### src/rtl/bitslice_mul_seq.sv
// Bit-sliced sequential multiplier: every lane of a plane-packed operand set is
// multiplied in parallel by a shift-and-add engine, one multiplier plane per cycle.
// Results are exact modulo 2^(2*WIDTH) per lane; two's complement is optional.
module bitslice_mul_seq #(
  parameter int unsigned LANES = 16,
  parameter int unsigned WIDTH = 2
) (
  input  logic                     clk,
  input  logic                     rst_n,
  input  logic                     in_valid,
  output logic                     in_ready,
  input  logic                     is_signed,
  input  logic [WIDTH*LANES-1:0]   a_planes,
  input  logic [WIDTH*LANES-1:0]   b_planes,
  output logic                     out_valid,
  input  logic                     out_ready,
  output logic [2*WIDTH*LANES-1:0] y_planes,
  output logic                     busy
);

  localparam int          PW   = 2 * int'(WIDTH);
  localparam int unsigned CntW = $clog2(WIDTH);

  typedef logic [PW-1:0][LANES-1:0]    acc_t;
  typedef logic [WIDTH-1:0][LANES-1:0] opd_t;
  typedef enum logic [1:0] {StIdle, StBusy, StDone} state_e;

  state_e          state_q, state_d;
  acc_t            a_ext_q, acc_q, y_q;
  acc_t            a_in_ext, pp, acc_sum;
  opd_t            a_in, b_in, b_q;
  logic            sgn_q;
  logic [CntW-1:0] cnt_q;
  logic            accept, last_step, do_sub;
  logic [LANES-1:0] b_bit;

  assign a_in      = a_planes;
  assign b_in      = b_planes;
  assign accept    = in_valid & in_ready;
  assign last_step = (cnt_q == CntW'(WIDTH - 1));
  assign b_bit     = b_q[cnt_q];
  // The sign plane of b carries negative weight, so the last step subtracts.
  assign do_sub    = sgn_q & last_step;
  assign y_planes  = y_q;

  // Extend the incoming multiplicand to the full product width.
  always_comb begin
    a_in_ext = '0;
    for (int j = 0; j < PW; j++) begin
      if (j < int'(WIDTH)) begin
        a_in_ext[j] = a_in[j];
      end else begin
        a_in_ext[j] = is_signed ? a_in[WIDTH-1] : '0;
      end
    end
  end

  // Partial product for this step, shifted up by cnt planes; overflow planes drop off.
  always_comb begin
    int cnt_i;
    pp    = '0;
    cnt_i = int'(cnt_q);
    for (int j = 0; j < PW; j++) begin
      if (j >= cnt_i) begin
        pp[j] = a_ext_q[j - cnt_i] & b_bit;
      end
    end
  end

  // Plane-serial ripple adder, all lanes at once; subtract is ~pp with carry-in 1.
  always_comb begin
    logic [LANES-1:0] c;
    logic [LANES-1:0] y;
    acc_sum = '0;
    c       = {LANES{do_sub}};
    for (int j = 0; j < PW; j++) begin
      y          = do_sub ? ~pp[j] : pp[j];
      acc_sum[j] = acc_q[j] ^ y ^ c;
      c          = (acc_q[j] & y) | (c & (acc_q[j] ^ y));
    end
  end

  // Next-state and handshake outputs.
  always_comb begin
    state_d   = state_q;
    in_ready  = 1'b0;
    out_valid = 1'b0;
    busy      = 1'b0;
    unique case (state_q)
      StIdle: begin
        // Held low while reset is asserted so no accept can be seen during reset.
        in_ready = rst_n;
        if (in_valid && rst_n) state_d = StBusy;
      end
      StBusy: begin
        busy = 1'b1;
        if (last_step) state_d = StDone;
      end
      StDone: begin
        out_valid = 1'b1;
        if (out_ready) state_d = StIdle;
      end
      default: state_d = StIdle;
    endcase
  end

  // State register.
  always_ff @(posedge clk) begin
    if (!rst_n) begin
      state_q <= StIdle;
    end else begin
      state_q <= state_d;
    end
  end

  // Operand capture, accumulation and result hold register.
  always_ff @(posedge clk) begin
    if (!rst_n) begin
      a_ext_q <= '0;
      b_q     <= '0;
      sgn_q   <= 1'b0;
      acc_q   <= '0;
      cnt_q   <= '0;
      y_q     <= '0;
    end else if (accept) begin
      a_ext_q <= a_in_ext;
      b_q     <= b_in;
      sgn_q   <= is_signed;
      acc_q   <= '0;
      cnt_q   <= '0;
    end else if (state_q == StBusy) begin
      acc_q <= acc_sum;
      cnt_q <= cnt_q + CntW'(1);
      // y only changes when a new result completes, so it survives the handshake.
      if (last_step) y_q <= acc_sum;
    end
  end

endmodule

### config.mk
export PLATFORM = ihp-sg13g2
export DESIGN_NAME = bitslice_mul_seq
export DESIGN_NICKNAME = d
export VERILOG_FILES = /design/src/rtl/bitslice_mul_seq.sv
export SDC_FILE = /design/constraint.sdc
export NUM_CORES = 1
export LEC_CHECK = 0
export BUFFER_PORTS_ARGS = -buffer_cell sg13g2_buf_2
export CAP_MARGIN = 20
export CORE_AREA = 18 18 274 277
export CTS_CLUSTER_DIAMETER = 60
export DETAILED_ROUTE_END_ITERATION = 12
export DIE_AREA = 0 0 292 295
export HOLD_SLACK_MARGIN = 0.06
export PLACE_DENSITY = 0.61
export SLEW_MARGIN = 25
export SYNTH_ARGS = -nofsm -noshare
export SYNTH_HDL_FRONTEND = slang
export SYNTH_SLANG_ARGS = --single-unit
### constraint.sdc
create_clock -name clk -period 2.6 [get_ports clk]
set_clock_uncertainty 0.1 [all_clocks]
set_input_delay 0.13 -clock clk [delete_from_list [all_inputs] [get_ports clk]]
set_output_delay 0.13 -clock clk [all_outputs]
set_load 0.02 [all_outputs]
# Word-level counts from Yosys, hierarchy flattened
# Cells that the tools add are included.
# classes
n_addsub,5
n_lt_le_gt_ge,6
eq_ne,5
n_mux,27
bitwise_logic,29
reduce_logical,5
# op_table
operator,n
16-bit two-way mux,16
16-bit bitwise AND,10
16-bit binary-select mux with 2-bit select,4
16-bit bitwise XOR,8
16-bit inverter,4
16-bit bitwise OR,3
"2-bit by 4-bit less-than comparator with 1-bit output, second input constant",2
"3-bit by 4-bit less-than comparator with 1-bit output, second input constant",2
2-bit two-way mux,3
"2-bit != test, second input constant",3
2-bit case mux with 3 select lines,1
3-bit AND reduction,2
"2-bit by 1-bit subtractor with 3-bit output, first input constant",2
"1-bit by 1-bit subtractor with 2-bit output, first input constant",2
1-bit two-way mux,3
1-bit bitwise AND,2
"2-bit by 1-bit equality test with 1-bit output, second input constant",1
"2-bit equality test, second input constant",1
2-bit zero test,1
"1-bit by 2-bit less-than comparator with 1-bit output, second input constant",1
1-bit inverter,2
2-bit OR reduction,1
"1-bit adder, second input constant",1
"1-bit greater-or-equal comparator, first input constant",1
1-bit logical AND,1
# word_totals
ff_bits,212
input_bits,69
out_inout_bits,67
wordCells,93

# Depth between registers and ports, before layout
# Gate-level depths: netlist (run 1).
# depth
word_depth,16
ltp_mapped,10
ltp_nobuf,7

# Worst setup path before layout (run 1)
# OpenSTA, ideal clock, no wires.
# synth_path
path_kind,register -> register
from,register a_ext_q[15] in the netlist's numbering
to,register y_q (netlist bit y_planes[47])
setup_ns,0.124
arrival_time_ns,1.089
required_ns,2.376
setup_slack_ns,1.287
stages_incl_launch_ff,9
n_path_buf,1
period_less_slack_ns,1.313
cell_sequence,dfrbpq_1 > buf_16 > nand2_2 > mux2_1 > a221oi_1 > xor2_1 > xor2_1 > nand2_1 > a21oi_2
# synth_between
elab_chain_cells,13
elab_cells_between_ends,29
cone_classes,mux: 13; bitwise: 16
# synth_rtl
element,line_no,rtl
from (decl),29,"acc_t a_ext_q, acc_q, y_q;"
from (signal assigned),126,a_ext_q <= a_in_ext;
16-bit binary-select mux with 2-bit select,65,pp[j] = a_ext_q[j - cnt_i] & b_bit;
16-bit two-way mux (not written as such) (2 in a row),65,
16-bit bitwise AND,65,
16-bit two-way mux,64,if (j >= cnt_i) begin
16-bit inverter,77,y = do_sub ? ~pp[j] : pp[j];
16-bit two-way mux,77,
16-bit bitwise XOR,79,c = (acc_q[j] & y) | (c & (acc_q[j] ^ y));
16-bit bitwise AND,79,
16-bit bitwise OR,79,
16-bit bitwise AND,79,
16-bit bitwise OR,79,
16-bit bitwise XOR *,78,acc_sum[j] = acc_q[j] ^ y ^ c;
to (signal assigned),135,if (last_step) y_q <= acc_sum;
to (decl),29,
# Every way passes the cells marked *; elsewhere a longest branch is shown, timed or not. The select of a mux whose other input is x is not followed.
# A chain may end at the register's enable or synchronous reset.

# Worst setup path in the final report (run 1)
# layout_path
from,register state_q[1]
to,register y_q (netlist bit y_planes[24])
# layout_between
elab_chain_cells,5
elab_cells_between_ends,6
cone_classes,eq/ne: 1; mux: 1; bitwise: 2; reduce/logical: 2
# layout_rtl
element,line_no,rtl
from (decl),28,"state_e state_q, state_d;"
from (signal assigned),110,state_q <= StIdle;
from (signal assigned),112,state_q <= state_d;
2-bit zero test,89,unique case (state_q)
1-bit two-way mux,89,
1-bit bitwise AND,39,assign accept = in_valid & in_ready;
1-bit inverter (no line),-,
3-bit AND reduction (no line) *,-,
# Every way passes the cells marked *; elsewhere a longest branch is shown, timed or not.

==> results of run 1 <==
-- power groups by stage --
stage	sequential [uW]	combinational, uW	clock, uW
after floorplan	4580	398	0
after global placement	4600	488	0
after detailed placement	4610	494	0
after CTS	4570	559	3410
after global routing	4580	619	3530
final	4570	560	3370
-- cell type report --
| cell class | instances | area (um^2) | area share (%) |
|---|---|---|---|
| Multi-Input combinational cell | 1002 | 10600 | 38.1 |
| Sequential cell | 212 | 10400 | 37.3 |
| Timing Repair Buffer | 311 | 3140 | 11.3 |
| Inverter | 47 | 256 | 0.919 |
| Tie cell | 212 | 1540 | 5.52 |
| Clock inverter | 8 | 54.4 | 0.195 |
| Clock buffer | 46 | 1850 | 6.63 |
-- cell families (layout without fill, tap and decap cells) --
logic type	after synthesis	after routing	synth area share, %
AND/OR/NAND/NOR	487	487	17.8
AO/OA/AOI/OAI	263	263	11.7
flip-flops	212	212	45.9
XOR/XNOR	171	171	11.0
buffers and inverters	149	412	7.05
multiplexers	81	81	6.50
other	1	212	0.0321
-- registers in the layout, indices dropped and copies added (netlist names) --
| signal | count |
|---|---|
| a_ext_q | 48 |
| state_q | 2 |
| acc_q | 64 |
| cnt_q | 1 |
| b_q | 32 |
| sgn_q | 1 |
| y_planes | 64 |
-- worst max-delay path, stage by stage (launching register included) --
cell,delay [ns]
sg13g2_dfrbpq_1,0.18
sg13g2_inv_1,0.07
sg13g2_nand2_1,0.07
sg13g2_buf_1,0.22
sg13g2_inv_1,0.22
sg13g2_nand2_1,0.12
sg13g2_buf_1,0.25
sg13g2_buf_1,0.21
sg13g2_buf_1,0.19
sg13g2_nor2_1,0.08
sg13g2_a21oi_1,0.08
sg13g2_nor2_1,0.05
-- worst paths after layout --
kind,endpoint,slack (ns),start
min,state_q[0],0.09,in_valid
max reg2reg,y_planes[24],0.65,state_q[1]
max,y_planes[24],0.65,state_q[1]
min reg2reg,y_planes[38],0.19,y_planes[38]
-- placed cells by master (no fill, tap or decap), types with 35 or more instances in the layout --
master                  n
sg13g2_mux2_1          81
sg13g2_buf_2          142
sg13g2_dlygate4sd3_1   66
sg13g2_o21ai_1         56
sg13g2_a21oi_1        117
sg13g2_tiehi          212
sg13g2_dfrbpq_1       212
sg13g2_inv_1           51
sg13g2_buf_16          35
sg13g2_nand3_1         53
sg13g2_and2_1          69
sg13g2_buf_1          100
sg13g2_a22oi_1         61
sg13g2_nor2_1          88
sg13g2_xor2_1          79
sg13g2_nand2_1        195
sg13g2_xnor2_1         92
-- stage by stage --
stage	area [um^2]	util [%]
floorplan	24100	-
global placement	24900	37.9
detailed placement	24900	37.9
CTS	27900	42.4
global route	27900	42.4
finish	27900	42.4
-- timing repair --
item                                    4_1_cts  5_1_grt
endpoints found under the setup margin        0        0
endpoints found under the hold margin        83        0
hold buffers                                 66        0
-- per-layer routing --
| layer | GRT usage (%) | share of wire [%] | vias up |
|---|---|---|---|
| Metal5 | 0 | 0 | - |
| Metal4 | 0.0807 | 2.1 | 0 |
| Metal3 | 13.8 | 51 | 177 |
| Metal2 | 16.0 | 47 | 4523 |
| Metal1 | - | - | 5471 |
==> summary.md, run 1 <==
| Metric | Value |
|---|---|
| Run status | `complete, no violations` |
| Power density cells | `305 nW/um^2` |
| Startpoint Class | `flip-flop` |
| Switching power as a share of total power | `17.2%` |
| Post-CTS Setup Inserts | `0` |
| Final setup fails | `0` |
| Number of distinct standard cells referenced by the synthesized netlist | `33` |
| Initial DRC Count | `453` |
| Final routed DRC violation total | `0` |
| Die outline area | `86,100 um^2` |
| Total Wirelength | `49,100 um` |
| Placed cell count | `1,718` |
| Fraction of post-synthesis cell area in the top cell type by area | `45.9%` |
| Req. time, crit path | `2.66 ns` |
| Routed len/inst | `26.7 um` |
| Share of the cycle needed by the critical path after routing | `75.1%` |
| Antenna diodes | `0` |
| Combinational group share of total power | `6.6%` |
| Vias/cell | `5.53` |
| Final worst hold slack | `0.0919 ns` |
| Number of tap instances | `0` |
| Length of routed wiring on Metal2 | `22,900 um` |
| Total routing usage reported by global routing | `7.41%` |
| Horizontal extent of the die | `292 um` |
| Final count of hold timing violations | `0` |
| Metal4 routed WL | `1010 um` |
| Via count of the routed design | `10,171` |
| Antenna violations before repair | `0` |
| Synthesized area per cell | `16.6 um^2` |
| Main area contributors after synthesis | `sg13g2_dfrbpq_1, sg13g2_mux2_1, sg13g2_nand2_1` |
| Most common cell in the netlist | `sg13g2_dfrbpq_1` |
| Largest net degree at the start of global routing | `9` |
| Floorplan Core Area | `65,600 um^2` |
| Total power | `8500 uW` |
| Post-CTS resize count | `0` |
| Number of routed nets with antenna violations | `0` |
| Class of the tightest hold or removal check | `in2reg` |
| Clock network fraction of design power | `39.6%` |
| Largest area contributor in the netlist | `sg13g2_dfrbpq_1` |
| Number of max-fanout violations in the final report | `0` |
| Total Neg Setup Slack | `0 ns` |
| Final worst setup slack | `0.646 ns` |
| Worst hold path cell count | `3` |
| Post-Synthesis Cell Area | `22,600 um^2` |
| Setup repair after global routing missed its margin | `false` |
| Crit. End Element | `flip-flop` |
| Starting density of the core | `34.5%` |
| Detailed-router iteration count before antenna repair | `5` |
| Number of standard cells in the layout, taps in and fillers out | `1,838` |
| Number of cells produced by synthesis | `1,364` |
| Max Buffers Root-to-Sink | `3` |
| Least-Margin Pin Slew | `0.436 ns` |
| Post-synthesis sequential area ratio | `45.9%` |
| Depth of the CTS H-tree | `3` |
| Fraction of layout instances using a drive strength above 1 | `12.0%` |
| Worst-case reg-to-reg path depth | `11` |
| Peak Freq | `512 MHz` |
| Via count of the first global-routing pass | `10,696` |
| Maximum fanout encountered on the critical timing path | `8` |
| Net count, final | `1,895` |
| Cell at the root of the clock tree | `sg13g2_buf_8` |
| Type of the worst setup path | `reg2reg` |
| Maxcap violations | `0` |
| IO Count | `136` |
| P_int | `7040 uW` |
| Arrival time at the worst endpoint | `2.02 ns` |
| Final Wtd Congestion | `0.493` |
| Clock buffer count from CTS | `40` |
| Site Rows | `68` |
| Grt ovf | `0` |
| Final critical-path required period | `1.95 ns` |
| Clock tree from TritonCTS | `done` |
| #FFs+latches synth | `212` |
| Number of I/O port buffers | `135` |
| Worst-path clk slew | `0.03 ns` |
| Max-slew headroom at the worst pin | `82.6%` |
| Area Overhead vs Synth | `23.2%` |
| Chip Height | `295 um` |
| Number of pins with negative max-slew slack in the final report | `0` |
| Most common flop cell mapped by yosys | `sg13g2_dfrbpq_1` |
| Post-place setup slack | `0.670 ns` |
| TritonCTS sink count | `212` |
| Maximum VDD drop | `8100 uV` |
| Top post-synthesis cells by count | `sg13g2_dfrbpq_1, sg13g2_nand2_1, sg13g2_a21oi_1` |
| Total number of yosys warnings | `1` |
| Amount of wire on Metal3 after detailed routing | `25,200 um` |
| LEAKAGE | `2.51 uW` |
| Wire length of the first global-routing pass | `74,100 um` |
| Clock Latency Late Sink | `0.29 ns` |
| Sequential power share | `53.8%` |
| Half-perimeter wire length after detailed placement | `39,500 um` |
| Fill cells | `4,036` |
| Switching power | `1460 uW` |
Power figures use the tool's default switching activity.
==> run 2: changes to the inputs <==
Settings changed: PLACE_DENSITY 0.61 to 0.63.
Clock period 2.6 ns to 1.59 ns, I/O delays scaled along.
==> summary.md, run 2 (synthesis gave the netlist of run 1 again) <==
| Metric | Value |
|---|---|
| Run status | `complete, no violations` |
| Final count of hold timing violations | `0 (unchanged)` |
| Worst-path clk slew | `0.03 ns (about the same)` |
| Max-slew headroom at the worst pin | `83.7% (+1.1 points)` |
| Switching power | `2390 uW (+63%)` |
| Cell type group with the largest total delay on the critical path | `buffers and inverters` |
| Floorplan Core Area | `65,600 um^2 (unchanged)` |
| Combinational group share of total power | `7.2% (+0.6 points)` |
| Share of the cycle needed by the critical path after routing | `94.7%` |
| Arrival time at the worst endpoint | `1.56 ns (-0.46 ns)` |
| TritonCTS sink count | `212 (unchanged)` |
| Most common cell type on the critical path | `sg13g2_buf_2` |
| Starting density of the core | `34.5% (unchanged)` |
| Utilization of the core after routing | `43.4% (+0.96 points)` |
| Depth of the CTS H-tree | `3 (unchanged)` |
| Switching power as a share of total power | `17.1% (-0.038 points)` |
| IO Count | `136 (unchanged)` |
| Maxcap violations | `0 (unchanged)` |
| Area Overhead vs Synth | `25.9%` |
| Antenna diodes | `0 (unchanged)` |
| Horizontal extent of the die | `292 um (unchanged)` |
| Beginning of the worst register-to-register path | `b_q[31]` |
| Number of routed nets with antenna violations | `0 (unchanged)` |
| Setup repair after global routing missed its margin | `true` |
| Stage delay of the slowest cell on the critical path | `0.39 ns (+0.14 ns)` |
| P_int | `11,500 uW (+64%)` |
| Final Wtd Congestion | `0.488 (-1.0%)` |
| Worst-case reg-to-reg path depth | `7 (-4)` |
| Crit. End Element | `flip-flop` |
| Clock buffer count from CTS | `40 (unchanged)` |
| Via count of the routed design | `10,392 (+2.2%)` |
| Area taken by flip-flops and latches | `10,400 um^2 (about the same)` |
| Most common cell after layout, fill and taps aside | `sg13g2_tiehi` |
| Clock Latency Late Sink | `0.30 ns (about the same)` |
| Die outline area | `86,100 um^2 (unchanged)` |
| Total Neg Setup Slack | `0 ns (unchanged)` |
| Maximum VDD drop | `14,400 uV (+78%)` |
| Worst-path cell with the longest stage delay | `sg13g2_a21oi_1` |
| Site Rows | `68 (unchanged)` |
| Placed cell count | `1,756 (+2.2%)` |
| Number of max-fanout violations in the final report | `0 (unchanged)` |
| Req. time, crit path | `1.65 ns (-1.01 ns)` |
| Final routed DRC violation total | `0 (unchanged)` |
| Initial DRC Count | `516 (+14%)` |
| Net count, final | `1,941 (+2.4%)` |
| Class of the tightest hold or removal check | `in2reg` |
| Final worst setup slack | `0.0846 ns (-0.562 ns)` |
| Total routing usage reported by global routing | `7.54% (+0.12 points)` |
| Final setup fails | `0 (unchanged)` |
| Fill cells | `3,991 (-1.1%)` |
| Worst path bufs/invs | `5 (-1)` |
| Chip Height | `295 um (unchanged)` |
| Clock network fraction of design power | `39.1% (-0.5 points)` |
| Worst hold path cell count | `3 (unchanged)` |
| Via count of the first global-routing pass | `10,984 (+2.7%)` |
| Cell at the root of the clock tree | `sg13g2_buf_8` |
| Startpoint Class | `input pin` |
| Routed len/inst | `26.2 um (-2.0%)` |
| Max Buffers Root-to-Sink | `3 (unchanged)` |
| Number of I/O port buffers | `135 (unchanged)` |
| Wire length of the first global-routing pass | `75,500 um (+2.0%)` |
| Antenna violations before repair | `0 (unchanged)` |
| Final critical-path required period | `1.51 ns` |
| Largest net degree at the start of global routing | `9 (unchanged)` |
| Clock tree from TritonCTS | `done` |
| Maximum fanout encountered on the critical timing path | `8 (unchanged)` |
| Fraction of layout instances using a drive strength above 1 | `14.2% (+2.2 points)` |
| Vias/cell | `5.52 (-0.27%)` |
| Total Wirelength | `49,300 um (+0.44%)` |
| Power density cells | `489 nW/um^2 (+60%)` |
| Flop-to-flop setup slack | `0.09 ns (-0.56 ns)` |
| Peak Freq | `664 MHz` |
| Worst hold start | `is_signed` |
| Number of standard cells in the layout, taps in and fillers out | `1,883 (+2.4%)` |
| Grt ovf | `0 (unchanged)` |
| Type of the worst setup path | `in2reg` |
| LEAKAGE | `2.48 uW (-0.92%)` |
| Post-place setup slack | `0.0164 ns (-0.653 ns)` |
| Half-perimeter wire length after detailed placement | `39,900 um (+1.1%)` |
| Total area of multi-input combinational cells | `10,600 um^2 (+0.19%)` |
| Number of tap instances | `0 (unchanged)` |
| Top library cells by usage in the layout, fill and taps aside | `sg13g2_tiehi, sg13g2_dfrbpq_1, sg13g2_nand2_1` |
| Least-Margin Pin Slew | `0.409 ns (-0.0271 ns)` |
| Worst hold path endpoint | `sgn_q` |
| Detailed-router iteration count before antenna repair | `5 (unchanged)` |
| CP cell instances | `dlygate4sd3_1 > buf_2 > buf_2 > inv_1 > buf_1 > a21oi_1 > nand2_1 > o21ai_1` |
| Sequential power share | `53.7% (about the same)` |
| Number of pins with negative max-slew slack in the final report | `0 (unchanged)` |
| Reg2reg end | `y_planes[47]` |
| Total power | `13,900 uW (+64%)` |
-- run 2: changes by cell type in the layout (fill, tap and decap cells not counted), sizes merged --
cell and delta:
buf +44, dlygate4sd3 +1
-- run 2: cell type report --
cell class	count	share of cell area [%]
timing repair buffer	357	13.2
sequential	212	36.5
inverter	47	0.898
clock buffer	45	6.40
multi-input combinational	1002	37.4
tie	212	5.40
clock inverter	8	0.210
-- run 2: repair_timing --
action,4_1_cts,5_1_grt
setup buffers,0,7
hold buffers,67,0
endpoints found under the setup margin,0,31
resized for setup,0,17
endpoints found under the hold margin,84,0
-- run 2: layer usage --
metal   track usage, %  up-vias  wire length [um]
Metal3            13.9      156             25200
Metal4          0.0504        0               835
Metal2            16.4     4668             23300
Metal5               0        -                 0
Metal1               -     5568                 -
-- run 2: tightest hold or removal path: cells and delay by family --
kind	cells	cell delay, ns
compound gates	1	0.13
simple gates	1	0.20
buf+inv	1	0.06
-- run 2: worst max-delay path by stage --
stage / startpoint / endpoint / slack, ns / depth (start not counted)
floorplan: a_ext_q[15] / y_planes[47] / 0.28 / 8
global placement: sgn_q / acc_q[54] / 0.04 / 8
detailed placement: sgn_q / acc_q[54] / 0.02 / 8
CTS: state_q[1] / busy / 0.009 / 7
global route: rst_n / acc_q[56] / -0.02 / 8
finish: rst_n / acc_q[56] / 0.08 / 8
-- run 2: power by group through the flow --
stage | Combinational [uW] | Clock [uW] | Sequential, uW
after floorplan | 651 | 0 | 7480
after global placement | 866 | 0 | 7530
after detailed placement | 878 | 0 | 7530
after CTS | 988 | 5500 | 7470
after global routing | 1110 | 5720 | 7480
final | 1000 | 5450 | 7470
-- run 2: metrics by stage --
stage	hold slack (ns)	cell area [um^2]
4_1_cts	0.124	28400
2_1_floorplan	0.0903	24100
3_5_place_dp	0.164	25400
5_1_grt	0.119	28500
6_report	0.110	28500
3_3_place_gp	0.162	25400
